--- src/rtl/cache_pkg.sv ---
// Shared trace command definitions for the L2 cache model and its feeder.
package cache_pkg;

  localparam int DEF_I_SIZE = 32;

  typedef enum logic [3:0] {
    CMD_L1_RD    = 4'd0,
    CMD_L1_WR    = 4'd1,
    CMD_IFETCH   = 4'd2,
    CMD_L2_INV   = 4'd3,
    CMD_SNP_RD   = 4'd4,
    CMD_SNP_WR   = 4'd5,
    CMD_SNP_RWIM = 4'd6,
    CMD_CLEAR    = 4'd8,
    CMD_PRINT    = 4'd9
  } cmd_e;

  typedef enum logic [2:0] {
    ST_IDLE  = 3'd0,
    ST_ISSUE = 3'd1,
    ST_WAIT  = 3'd2,
    ST_CLEAR = 3'd3,
    ST_PRINT = 3'd4
  } seq_state_e;

  function automatic logic is_cpu_cmd(input logic [3:0] c);
    return (c <= 4'd2);
  endfunction

  function automatic logic is_snoop_cmd(input logic [3:0] c);
    return (c >= 4'd3) && (c <= 4'd6);
  endfunction

endpackage

--- src/rtl/trace_fifo.sv ---
// Synchronous FIFO for trace records; pointers carry an extra MSB so that
// full and empty are distinguishable without a separate occupancy counter.
module trace_fifo #(
  parameter int WIDTH = 36,
  parameter int DEPTH = 4
) (
  input  logic             clk,
  input  logic             reset,
  input  logic             i_push,
  input  logic             i_pop,
  input  logic [WIDTH-1:0] i_wdata,
  output logic [WIDTH-1:0] o_rdata,
  output logic             o_empty,
  output logic             o_full
);

  localparam int AW = $clog2(DEPTH);

  logic [WIDTH-1:0] r_mem [DEPTH];
  logic [AW:0]      r_wr_ptr;
  logic [AW:0]      r_rd_ptr;
  logic             w_do_push;
  logic             w_do_pop;

  assign w_do_push = i_push && !o_full;
  assign w_do_pop  = i_pop && !o_empty;

  // Read and write pointers
  always_ff @(posedge clk) begin
    if (reset) begin
      r_wr_ptr <= {(AW+1){1'b0}};
      r_rd_ptr <= {(AW+1){1'b0}};
    end else begin
      if (w_do_push) r_wr_ptr <= r_wr_ptr + {{AW{1'b0}}, 1'b1};
      if (w_do_pop)  r_rd_ptr <= r_rd_ptr + {{AW{1'b0}}, 1'b1};
    end
  end

  // Storage array, written at the tail
  always_ff @(posedge clk) begin
    if (w_do_push) r_mem[r_wr_ptr[AW-1:0]] <= i_wdata;
  end

  assign o_rdata = r_mem[r_rd_ptr[AW-1:0]];
  assign o_empty = (r_wr_ptr == r_rd_ptr);
  assign o_full  = (r_wr_ptr[AW] != r_rd_ptr[AW]) &&
                   (r_wr_ptr[AW-1:0] == r_rd_ptr[AW-1:0]);

endmodule

--- src/rtl/trace_cmd_sequencer.sv ---
// Buffers decoded trace records, issues them to the cache one at a time,
// turns clear/print into strobes and keeps saturating hit/miss statistics.
module trace_cmd_sequencer
  import cache_pkg::*;
#(
  parameter int I_SIZE     = DEF_I_SIZE,
  parameter int FIFO_DEPTH = 4,
  parameter int CNT_W      = 32
) (
  input  logic              clk,
  input  logic              reset,
  input  logic              trc_valid,
  output logic              trc_ready,
  input  logic [3:0]        trc_cmd,
  input  logic [I_SIZE-1:0] trc_addr,
  output logic              cache_valid,
  input  logic              cache_ready,
  output logic [3:0]        command,
  output logic [I_SIZE-1:0] instruction,
  input  logic              cache_done,
  input  logic              hit,
  output logic              clear_req,
  output logic              print_req,
  output logic [CNT_W-1:0]  reads,
  output logic [CNT_W-1:0]  writes,
  output logic [CNT_W-1:0]  hits,
  output logic [CNT_W-1:0]  misses,
  output logic [CNT_W-1:0]  bad_cmds,
  output logic              idle
);

  localparam int DW = 4 + I_SIZE;

  seq_state_e        r_state;
  seq_state_e        w_next;
  logic              w_pop;
  logic              w_push;
  logic              w_empty;
  logic              w_full;
  logic              w_illegal;
  logic [DW-1:0]     w_head;
  logic [3:0]        w_head_cmd;
  logic [I_SIZE-1:0] w_head_addr;

  logic              r_cache_valid;
  logic              r_clear_req;
  logic              r_print_req;
  logic [3:0]        r_command;
  logic [I_SIZE-1:0] r_instruction;
  logic [CNT_W-1:0]  r_reads;
  logic [CNT_W-1:0]  r_writes;
  logic [CNT_W-1:0]  r_hits;
  logic [CNT_W-1:0]  r_misses;
  logic [CNT_W-1:0]  r_bad_cmds;

  function automatic logic [CNT_W-1:0] sat_inc(input logic [CNT_W-1:0] v);
    return (&v) ? v : v + {{(CNT_W-1){1'b0}}, 1'b1};
  endfunction

  assign w_push      = trc_valid && !w_full;
  assign w_head_cmd  = w_head[DW-1 -: 4];
  assign w_head_addr = w_head[I_SIZE-1:0];
  assign w_illegal   = !is_cpu_cmd(w_head_cmd) && !is_snoop_cmd(w_head_cmd) &&
                       (w_head_cmd != CMD_CLEAR) && (w_head_cmd != CMD_PRINT);

  trace_fifo #(
    .WIDTH (DW),
    .DEPTH (FIFO_DEPTH)
  ) u_fifo (
    .clk     (clk),
    .reset   (reset),
    .i_push  (w_push),
    .i_pop   (w_pop),
    .i_wdata ({trc_cmd, trc_addr}),
    .o_rdata (w_head),
    .o_empty (w_empty),
    .o_full  (w_full)
  );

  // Next-state and pop decision
  always_comb begin
    w_next = r_state;
    w_pop  = 1'b0;
    case (r_state)
      ST_IDLE: begin
        if (!w_empty) begin
          w_pop = 1'b1;
          if (is_cpu_cmd(w_head_cmd) || is_snoop_cmd(w_head_cmd)) begin
            w_next = ST_ISSUE;
          end else if (w_head_cmd == CMD_CLEAR) begin
            w_next = ST_CLEAR;
          end else if (w_head_cmd == CMD_PRINT) begin
            w_next = ST_PRINT;
          end else begin
            w_next = ST_IDLE;
          end
        end else begin
          w_next = ST_IDLE;
        end
      end
      ST_ISSUE: begin
        if (cache_ready) w_next = ST_WAIT;
        else             w_next = ST_ISSUE;
      end
      ST_WAIT: begin
        if (cache_done) w_next = ST_IDLE;
        else            w_next = ST_WAIT;
      end
      ST_CLEAR: w_next = ST_IDLE;
      ST_PRINT: w_next = ST_IDLE;
      default:  w_next = ST_IDLE;
    endcase
  end

  // State register and registered request/strobe outputs
  always_ff @(posedge clk) begin
    if (reset) begin
      r_state       <= ST_IDLE;
      r_cache_valid <= 1'b0;
      r_clear_req   <= 1'b0;
      r_print_req   <= 1'b0;
      r_command     <= 4'd0;
      r_instruction <= {I_SIZE{1'b0}};
    end else begin
      r_state       <= w_next;
      r_cache_valid <= (w_next == ST_ISSUE);
      r_clear_req   <= (w_next == ST_CLEAR);
      r_print_req   <= (w_next == ST_PRINT);
      if (w_pop) begin
        r_command     <= w_head_cmd;
        r_instruction <= w_head_addr;
      end
    end
  end

  // Statistics; snoop completions deliberately leave every counter untouched
  always_ff @(posedge clk) begin
    if (reset || (r_state == ST_CLEAR)) begin
      r_reads    <= {CNT_W{1'b0}};
      r_writes   <= {CNT_W{1'b0}};
      r_hits     <= {CNT_W{1'b0}};
      r_misses   <= {CNT_W{1'b0}};
      r_bad_cmds <= {CNT_W{1'b0}};
    end else begin
      if (w_pop && w_illegal) r_bad_cmds <= sat_inc(r_bad_cmds);
      if ((r_state == ST_WAIT) && cache_done && is_cpu_cmd(r_command)) begin
        if (r_command == CMD_L1_WR) r_writes <= sat_inc(r_writes);
        else                        r_reads  <= sat_inc(r_reads);
        if (hit) r_hits   <= sat_inc(r_hits);
        else     r_misses <= sat_inc(r_misses);
      end
    end
  end

  assign trc_ready   = !w_full;
  assign idle        = w_empty && (r_state == ST_IDLE);
  assign cache_valid = r_cache_valid;
  assign clear_req   = r_clear_req;
  assign print_req   = r_print_req;
  assign command     = r_command;
  assign instruction = r_instruction;
  assign reads       = r_reads;
  assign writes      = r_writes;
  assign hits        = r_hits;
  assign misses      = r_misses;
  assign bad_cmds    = r_bad_cmds;

endmodule

--- config.mk ---
export PLATFORM = ihp-sg13g2
export DESIGN_NAME = trace_cmd_sequencer
export DESIGN_NICKNAME = d
export VERILOG_FILES = /design/src/rtl/cache_pkg.sv /design/src/rtl/trace_fifo.sv /design/src/rtl/trace_cmd_sequencer.sv
export SDC_FILE = /design/constraint.sdc
export NUM_CORES = 1
export LEC_CHECK = 0
export BUFFER_PORTS_ARGS = -buffer_cell sg13g2_buf_4
export CORE_MARGIN = 17
export CORE_UTILIZATION = 50
export DETAILED_ROUTE_END_ITERATION = 10
export GPL_TIMING_DRIVEN = 0
export HOLD_SLACK_MARGIN = 0.02
export MAX_ROUTING_LAYER = Metal4
export PLACE_DENSITY = 0.72
export SLEW_MARGIN = 20
export SYNTH_ARGS = -nofsm -noshare
export SYNTH_HDL_FRONTEND = slang
export SYNTH_SLANG_ARGS = --single-unit
--- constraint.sdc ---
create_clock -name clk -period 1.6 [get_ports clk]
set_input_delay 0.32 -clock clk [delete_from_list [all_inputs] [get_ports clk]]
set_output_delay 0.32 -clock clk [all_outputs]
set_load 0.02 [all_outputs]
# Word-level counts from Yosys, hierarchy flattened
# Memory sizes are Yosys's and may differ from the RTL's. A register that Yosys moved wholly into a read port is not among the register bits.
# Index checks and enable logic that the tools add are counted.
[op_classes]
n_eq_ne = 14
reduce_logical = 29
n_bitwise = 7
n_mul = 0
n_addsub = 7
mux = 13
n_div = 0
n_shift = 0
n_lt_le_gt_ge = 4
[op_table]
columns = ["cell", "n"]
rows = [
  ["$add 32x1->32 const B", 5],
  ["$reduce_and 32->1", 5],
  ["$logic_and 1x1->1", 12],
  ["$mux 3", 4],
  ["$reduce_and 3->1", 4],
  ["$eq 3x2->1 const B", 3],
  ["$pmux 3 s3", 1],
  ["$eq 4x4->1 const B", 2],
  ["$le 4x2->1 const B", 2],
  ["$mux 2", 4],
  ["$ne 4x4->1 const B", 2],
  ["$not 1->1", 7],
  ["$add 3x1->3 const B", 2],
  ["$eq 3x1->1 const B", 2],
  ["$eq 4x1->1 const B", 1],
  ["$ge 4x2->1 const B", 1],
  ["$le 4x3->1 const B", 1],
  ["$logic_not 1->1", 4],
  ["$mux 1", 4],
  ["$eq 3x3->1", 1],
  ["$eq 3x3->1 const B", 1],
  ["$logic_not 3->1", 1],
  ["$eq 2x2->1", 1],
  ["$logic_or 1x1->1", 2],
  ["other kinds (2)", 2],
]
[word_totals]
ff_bits = 208
ramBits = 144
latch_bits = 0
inputBits = 42
memories = 1
rom_bits = 0
[memory_table]
columns = ["memory", "words", "word_bits", "read_ports", "rd_ports_with_merged_regs", "write_ports", "line_no", "text"]
rows = [
  ["u_fifo.r_mem", 4, 36, 1, 1, 1, "trace_fifo.sv:19", "logic [WIDTH-1:0] r_mem [DEPTH];"],
]

# Logic depth before layout (Yosys ltp)
# Gate-level depths: netlist of the first run.
[logic_depth]
ltp_word = 8
mapped_depth = 11
depth_no_buf = 5

# By module
# Synthesis of the first run repeated with hierarchy kept, for this count alone.
[unflattened]
hier_cells = 1685
area_unflattened_um2 = 32884.1
[by_module_without_submodules]
columns = ["mod", "cells_each", "area_per_inst_um2", "seq_area_each_um2", "n_inst"]
rows = [
  ["trace_cmd_sequencer", 1293, 20466.4, 9846.7, 1],
  ["trace_fifo", 392, 12417.8, 7446.3, 1],
]

# Worst setup path before layout of the first run
# Ideal clock, no wire load.
[synth_timing]
kind = "register to register"
startpoint = "register r_writes[9], in the netlist writes[9]"
endpoint = "register r_writes[30], in the netlist writes[30]"
n_path_buf = 5
synth_period_minus_slack_ps = 1500
setup_ps = 126
setup_slack_ps = 100
arrival_time_ps = 1374
stages_incl_launch_ff = 11
path_cell_list = "dfrbpq_1 buf_8 nand4_1 buf_1 or4_1 buf_2 or4_1 buf_2 buf_4 or3_1 a21oi_1"
[synth_via]
elab_chain_cells = 3
word_cells_on_any_way = 4
classes_between = "1 x add/sub; 1 x bitwise; 2 x reduce/logical"
[synth_lines]
columns = ["element", "line_no", "text"]
rows = [
  ["from (decl)", "trace_cmd_sequencer.sv:51", "logic [CNT_W-1:0] r_writes;"],
  ["from (signal assigned)", "trace_cmd_sequencer.sv:140", "r_writes <= {CNT_W{1'b0}};"],
  ["from (signal assigned)", "trace_cmd_sequencer.sv:147", "if (r_command == CMD_L1_WR) r_writes <= sat_inc(r_writes);"],
  ["parallel branches: the longest is 3 deep, another holds $add 32x1->32", "n/a", ""],
]
# Parallel ways; which one is timed is not known.
# A chain may end at the register's enable or synchronous reset.

==> impl_metrics.sql, run 1 <==
INSERT INTO impl_metrics (metric_group, metric, value, unit) VALUES
('outcome', 'status', 'finished, violations left', ''),
('outcome', 'failed_checks', 'negative setup slack', ''),
('routing', 'detail-route-antenna-nets', '0', ''),
('setup_path', 'required_time_at_the_endpoint_of_the_critical_path', '1.81', 'ns'),
('power_and_ir_drop', 'power_density', '642', 'mW/mm^2'),
('die', 'placeableCoreArea', '0.0666', 'sq mm'),
('cells_and_area', 'finalNetCount', '2585', ''),
('setup_path', 'criticalPathCategory', 'reg2reg', ''),
('die', 'tapcell.inserted', '0', ''),
('cells_and_area', 'fraction_of_final_layout_cells_sized_beyond_drive_strength_1', '21.8', '%'),
('cells_and_area', 'flow.area_growth_from_synthesis', '31.3', '%'),
('synthesis', 'synth_top_area_cell', 'sg13g2_dfrbpq_1', ''),
('timing', 'maxClockFrequency', '591', 'MHz'),
('synthesis', 'avgSynthCellArea', '19.0', 'sq um'),
('timing', 'setup_viol', '22', ''),
('routing', 'avgRoutedWirePerCell', '28.2', 'um'),
('hold_path', 'hold_path.class', 'in2reg', ''),
('timing', 'hold_viol', '0', ''),
('synthesis', 'synth.top_cells.by_area', 'sg13g2_dfrbpq_1 (51%), sg13g2_mux2_1 (13%), sg13g2_mux4_1 (4.1%)', ''),
('power_and_ir_drop', 'vdd_drop_max', '0.00953', 'V'),
('power_and_ir_drop', 'p_total', '28.4', 'mW'),
('timing', 'worst_slack', '-0.0925', 'ns'),
('setup_path', 'crit_arrival', '1.91', 'ns'),
('place', 'post_dp_cell_area', '0.0404', 'sq mm'),
('timing', 'rsz0062_at_grt', 'true', ''),
('clock_network', 'clkSinkCount', '353', ''),
('place', 'dpl.hpwl', '55400', 'um'),
('synthesis', 'synth_sequential_area_ratio', '51.3', '%'),
('clock_network', 'max-clock-path-buffers', '3', ''),
('synthesis', 'synth_top_area_share', '51.3', '%'),
('place', 'place_congestion', '0.620', ''),
('timing', 'finalWorstPathRequiredPeriod', '1.69', 'ns'),
('timing', 'worstMarginPinSlew', '0.455', 'ns'),
('routing', 'wl_metal4', '2540', 'um'),
('clock_network', 'ctsRootBufferMaster', 'sg13g2_buf_8', ''),
('place', 'worst_slack_placed', '-0.905', 'ns'),
('routing', 'detailroute.wirelength.metal3', '30700', 'um'),
('synthesis', 'synth_top_cells_by_count', 'sg13g2_dfrbpq_1 (353), sg13g2_mux2_1 (241), sg13g2_nor2_1 (138)', ''),
('clock_network', 'cts_buffers', '54', ''),
('die', 'std_cell_rows', '68', ''),
('setup_path', 'start_kind', 'flip-flop', ''),
('synthesis', 'synth_area', '0.0337', 'sq mm'),
('timing', 'timing_max_transition_violations_final', '0', ''),
('synthesis', 'yosys_most_used_dff', 'sg13g2_dfrbpq_1', ''),
('synthesis', 'netlist-cell-type-count', '36', ''),
('timing', 'worst_clock_skew', '0.0167', 'ns'),
('grt', 'grt_pass1_vias', '15234', ''),
('routing', 'drtIter0Drc', '860', ''),
('grt', 'grt_residual_overflow', '0', ''),
('routing', 'post_drt_via_cell_ratio', '5.78', ''),
('clock_network', 'clkSlewWorstSetupHoldPaths', '0.03', 'ns'),
('routing', 'totalWireLength', '71900', 'um'),
('routing', 'drt-metal2-wl', '38600', 'um'),
('die', 'initial_core_util', '50.6', '%'),
('setup_path', 'cp-end-kind', 'flip-flop', ''),
('place', 'buffer_ports.inserted', '240', ''),
('grt', 'number_of_antenna_violations_at_the_first_check_in_global_routing', '0', ''),
('die', 'pin_count', '243', ''),
('cells_and_area', 'fill_cells', '3122', ''),
('setup_path', 'critical_path.max_fanout', '8', ''),
('synthesis', 'synth_seq_cells', '353', ''),
('cells_and_area', 'stdcell_area', '0.0443', 'sq mm'),
('cells_and_area', 'register_area', '0.0173', 'sq mm'),
('grt', 'gr-usage-all-layers', '14.7', '%'),
('die', 'floorplan.die.height', '294', 'um'),
('synthesis', 'yosys_warnings', '1', ''),
('synthesis', 'instance_count_of_the_mapped_netlist', '1774', ''),
('clock_network', 'cts_tree', 'built', ''),
('die', 'overall_die_width', '294', 'um'),
('cells_and_area', 'n_antenna_cell', '0', ''),
('die', 'die_area', '0.0862', 'sq mm');
## cell type report
type / instances / share of cell area (%)
flip-flops and latches: 353 / 39.1
multi-input cells: 1152 / 32.4
repair buffers: 385 / 12.0
tie cells: 353 / 5.79
clock buffers: 58 / 5.50
plain buffers: 197 / 4.62
inverters: 47 / 0.578
clock inverters: 1 / 0.0123
## state kept, by name, summed over array words and instances, names as in the netlist, named ones only
register,cells
u_fifo.r_mem,144
bad_cmds,32
hits,32
instruction,32
misses,32
reads,32
writes,32
command,4
r_state,3
u_fifo.r_rd_ptr,3
u_fifo.r_wr_ptr,3
cache_valid,1
clear_req,1
## timing repair
action,4_1_cts,5_1_grt
setup buffers,31,97
setup endpoints to repair,273,226
gates resized for setup,132,90
hold buffers,0,0
pin swaps,13,38
## worst paths after layout
path	from	end	slack (ns)	depth (start not counted)
min reg2reg	instruction[2]$_SDFFE_PP0P_	instruction[2]$_SDFFE_PP0P_	0.30	2
max reg2reg	flip-flop	bad_cmds[17]$_SDFFE_PP0P_	-0.09	11
min	trc_addr[3]	u_fifo.r_mem[3][3]$_DFFE_PP_	0.18	2
max	flip-flop	bad_cmds[17]$_SDFFE_PP0P_	-0.09	11
## cells in the final DEF, fill, tap and decap left out, types with 32 or more instances in the layout
cell,synthesis,routed
sg13g2_inv_1,47,48
sg13g2_buf_4,27,286
sg13g2_o21ai_1,46,46
sg13g2_buf_16,2,57
sg13g2_nand4_1,70,70
sg13g2_a21oi_1,103,102
sg13g2_mux2_1,241,241
sg13g2_nor3_1,48,32
sg13g2_and2_1,112,111
sg13g2_buf_2,72,89
sg13g2_buf_8,9,45
sg13g2_dfrbpq_1,353,338
sg13g2_nand3_1,61,61
sg13g2_nand2_1,116,114
sg13g2_buf_1,111,163
sg13g2_nor2_1,138,137
sg13g2_or3_1,38,37
sg13g2_tiehi,1,353
sg13g2_mux4_1,36,36
## worst max-delay path, stage by stage, from the launching register on
cell and delay (ns):
sg13g2_dfrbpq_2 0.20, sg13g2_buf_16 0.09, sg13g2_mux4_1 0.21, sg13g2_buf_8 0.09, sg13g2_nand3_1 0.11, sg13g2_a221oi_1 0.25
sg13g2_buf_8 0.14, sg13g2_buf_16 0.08, sg13g2_buf_16 0.07, sg13g2_buf_16 0.07, sg13g2_nand4_1 0.11, sg13g2_mux2_1 0.16
## report_power, final
| group | total, mW | switching [mW] | internal (mW) |
|---|---|---|---|
| clock | 7.46 | 2.62 | 4.84 |
| combinational | 5.85 | 2.57 | 3.28 |
| sequential | 15.1 | 0.677 | 14.4 |
## cell families (layout without fill, tap and decap cells)
group / after synthesis / in the layout / share of synthesized area (%)
simple gates: 700 / 700 / 19.4
xor+xnor: 11 / 11 / 0.474
flops: 353 / 353 / 51.3
other cells: 1 / 353 / 0.0215
buf+inv: 268 / 688 / 7.15
mux: 277 / 277 / 17.0
compound gates: 164 / 164 / 4.57
## routing by layer
| layer | global-route usage (%) | vias to the layer above | share of wire [%] |
|---|---|---|---|
| Metal5 | - | - | 0 |
| Metal1 | - | 7689 | - |
| Metal2 | 26.8 | 6678 | 54 |
| Metal4 | 0.420 | 0 | 3.5 |
| Metal3 | 16.5 | 350 | 43 |
## metrics by stage
step                      hold WS (ns)  util [%]  setup TNS [ns]  std cells
after CTS                        0.148      65.5          -0.639       2536
after global placement           0.291      59.7           -2.59       2366
final                            0.182      66.4           -1.11       2546
after detailed placement         0.294      60.6          -87.33       2453
after global routing             0.138      66.4           -4.64       2546
after floorplan                  0.299         -               0       2126
Power figures use the tool's default switching activity.
==> run 2: changes to the inputs <==
- CORE_MARGIN: 17 -> not set
==> impl_metrics.sql, run 2 (synthesis gave the netlist of run 1 again) <==
INSERT INTO impl_metrics (metric_group, metric, value, unit) VALUES
('power_and_ir_drop', 'leakagePower', '1730', 'nW'),
('hold_path', 'min_delay_path_depth', '2', ''),
('cells_and_area', 'fraction_of_final_layout_cells_sized_beyond_drive_strength_1', '21.2', '%'),
('hold_path', 'hold_end', 'u_fifo.r_mem[1][2]$_DFFE_PP_', ''),
('clock_network', 'clkSinkCount', '353', ''),
('cells_and_area', 'flip_flop_count_of_the_largest_register_after_layout', '144', ''),
('grt', 'grt_start_max_net_pins', '9', ''),
('setup_path', 'criticalPathCategory', 'reg2reg', ''),
('setup_path', 'path_buf_inv', '6', ''),
('setup_path', 'required_time_at_the_endpoint_of_the_critical_path', '1.81', 'ns'),
('timing', 'setup_viol', '21', ''),
('setup_path', 'start_kind', 'flip-flop', ''),
('routing', 'drtPass1Iterations', '5', ''),
('cells_and_area', 'layout.cells.most_common_list', 'sg13g2_tiehi (353), sg13g2_dfrbpq_1 (332), sg13g2_buf_4 (279)', ''),
('cells_and_area', 'flow.area_growth_from_synthesis', '32.0', '%'),
('grt', 'wire_length_of_the_first_global_routing_pass', '109000', 'um'),
('place', 'dpl.hpwl', '55900', 'um'),
('die', 'pin_count', '243', ''),
('timing', 'final_min_period_over_clock_period', '105', '%'),
('place', 'worst_slack_placed', '-0.877', 'ns'),
('clock_network', 'clkSlewWorstSetupHoldPaths', '0.03', 'ns'),
('outcome', 'status', 'finished, violations left', ''),
('cells_and_area', 'finalNetCount', '2602', ''),
('grt', 'grt_residual_overflow', '0', ''),
('routing', 'avgRoutedWirePerCell', '28.4', 'um'),
('die', 'floorplan.die.height', '295', 'um'),
('power_and_ir_drop', 'power_density', '640', 'mW/mm^2'),
('cells_and_area', 'layout.cells.most_common', 'sg13g2_tiehi', ''),
('place', 'place_congestion', '0.612', ''),
('timing', 'finalWorstPathRequiredPeriod', '1.69', 'ns'),
('setup_path', 'crit_arrival', '1.90', 'ns'),
('timing', 'relSlewSlack', '85.6', '%'),
('routing', 'post_drt_via_cell_ratio', '5.80', ''),
('hold_path', 'worst_hold_startpoint', 'trc_addr[2]', ''),
('hold_path', 'hold_path.class', 'in2reg', ''),
('timing', 'maxClockFrequency', '593', 'MHz'),
('power_and_ir_drop', 'vdd_drop_max', '0.0157', 'V'),
('die', 'overall_die_width', '295', 'um'),
('clock_network', 'cts_htree_levels', '3', ''),
('clock_network', 'clk-insertion-delay-late', '0.34', 'ns'),
('setup_path', 'reg2reg_depth', '11', ''),
('die', 'std_cell_rows', '68', ''),
('setup_path', 'reg2reg_setup_slack', '-0.09', 'ns'),
('setup_path', 'path_common_cell', 'sg13g2_buf_16', ''),
('routing', 'totalWireLength', '72900', 'um'),
('clock_network', 'max-clock-path-buffers', '3', ''),
('cells_and_area', 'n_antenna_cell', '0', ''),
('job', 'max_cap_violations', '0', ''),
('setup_path', 'path_cells', 'buf_16 -> mux4_1 -> buf_8 -> nand3_1 -> a221oi_1 -> buf_8 -> buf_16 -> buf_16 -> buf_16 -> nand4_1 -> mux2_1', ''),
('setup_path', 'cp-end-kind', 'flip-flop', ''),
('place', 'buffer_ports.inserted', '240', ''),
('routing', 'detail-route-antenna-nets', '0', ''),
('setup_path', 'worst_path_largest_cell_delay', '0.23', 'ns'),
('place', 'post_dp_cell_area', '0.0404', 'sq mm'),
('timing', 'drv_fanout', '0', ''),
('cells_and_area', 'fill_cells', '3075', ''),
('outcome', 'failed_checks', 'negative setup slack', ''),
('grt', 'number_of_antenna_violations_at_the_first_check_in_global_routing', '0', ''),
('clock_network', 'ctsRootBufferMaster', 'sg13g2_buf_8', ''),
('timing', 'worst_clock_skew', '0.0171', 'ns'),
('clock_network', 'cts_tree', 'built', ''),
('grt', 'gr-usage-all-layers', '14.7', '%'),
('cells_and_area', 'final_util', '66.8', '%'),
('die', 'tapcell.inserted', '0', ''),
('routing', 'drcViolationCount', '0', ''),
('timing', 'worst_slack', '-0.0854', 'ns'),
('timing', 'worstMarginPinSlew', '0.362', 'ns'),
('timing', 'hold_viol', '0', ''),
('routing', 'drtIter0Drc', '857', ''),
('setup_path', 'cell_family_contributing_the_most_delay_on_the_critical_path', 'buffers and inverters', ''),
('die', 'die_area', '0.0868', 'sq mm'),
('setup_path', 'r2r_endpoint', 'bad_cmds[11]$_SDFFE_PP0P_', ''),
('grt', 'grt_pass1_vias', '15185', ''),
('die', 'initial_core_util', '50.6', '%'),
('timing', 'timing_max_transition_violations_final', '0', ''),
('power_and_ir_drop', 'p_total', '28.5', 'mW'),
('setup_path', 'critical-path-slowest-cell', 'sg13g2_a221oi_1', ''),
('routing', 'via_count', '14874', ''),
('clock_network', 'cts_buffers', '54', ''),
('clock_network', 'cts-hold-fix-buffers', '0', ''),
('setup_path', 'critical_path.max_fanout', '8', ''),
('cells_and_area', 'stdcell_area', '0.0445', 'sq mm'),
('die', 'placeableCoreArea', '0.0666', 'sq mm'),
('timing', 'rsz0062_at_grt', 'true', '');
[run 2: cell types whose count changed in the layout (fill, tap and decap cells not counted), sizes merged]
cell / before / now
buf: 640 / 657
[run 2: area by class of cell]
| type | instances | area, sq um | share of cell area [%] |
|---|---|---|---|
| clock inverter | 1 | 5.44 | 0.0122 |
| timing repair buffer | 403 | 5550 | 12.5 |
| multi-input combinational | 1152 | 14300 | 32.0 |
| tie | 353 | 2560 | 5.76 |
| buffer | 196 | 2090 | 4.70 |
| inverter | 47 | 256 | 0.575 |
| clock buffer | 58 | 2430 | 5.47 |
| sequential | 353 | 17300 | 39.0 |
[run 2: worst register-to-register path: cells and delay by family (launching register included)]
kind / cells / stage delay (ns)
AOI/OAI and AO/OA: 1 / 0.23
muxes: 2 / 0.39
and+or+nand+nor: 2 / 0.23
buffers and inverters: 6 / 0.54
DFF: 1 / 0.20
[run 2: timing repair]
| item | CTS | global route |
|---|---|---|
| gates resized for setup | 140 | 99 |
| pin swaps | 21 | 35 |
| setup buffers | 32 | 60 |
| endpoints found under the setup margin | 275 | 229 |
[run 2: how the worst max path moves through the flow]
stage	endpoint	from	slack, ns	cells after the start
final	bad_cmds[11]$_SDFFE_PP0P_	flip-flop	-0.09	11
after global routing	bad_cmds[11]$_SDFFE_PP0P_	flip-flop	-0.19	11
after CTS	bad_cmds[15]$_SDFFE_PP0P_	flip-flop	-0.08	11
after detailed placement	bad_cmds[15]$_SDFFE_PP0P_	flip-flop	-0.88	13
after global placement	hits[21]$_SDFFE_PP0P_	cache_done	-0.15	9
after floorplan	writes[30]$_SDFFE_PP0P_	writes[9]$_SDFFE_PP0P_	0.10	10
[run 2: layer usage]
| layer | track usage, % | part of all wire, % | up-vias | wire length (um) |
|---|---|---|---|---|
| Metal1 | - | - | 7719 | - |
| Metal2 | 27.1 | 55 | 6828 | 40000 |
| Metal3 | 16.3 | 42 | 327 | 30600 |
| Metal4 | 0.315 | 3.2 | 0 | 2320 |
| Metal5 | - | 0 | - | 0 |
[run 2: power by group]
group / total (mW) / switching [mW] / internal (mW)
combinational: 5.91 / 2.60 / 3.31
clock: 7.45 / 2.61 / 4.84
sequential: 15.1 / 0.658 / 14.4
total: 28.5 / 5.87 / 22.6
[run 2: through the flow]
step                hold slack [ns]  TNS (ns)  std cells
floorplan                     0.299         0       2126
global placement              0.288     -2.54       2366
detailed placement            0.295    -89.20       2453
CTS                           0.149    -0.460       2532
global route                  0.140     -3.66       2563
finish                        0.184    -0.717       2563
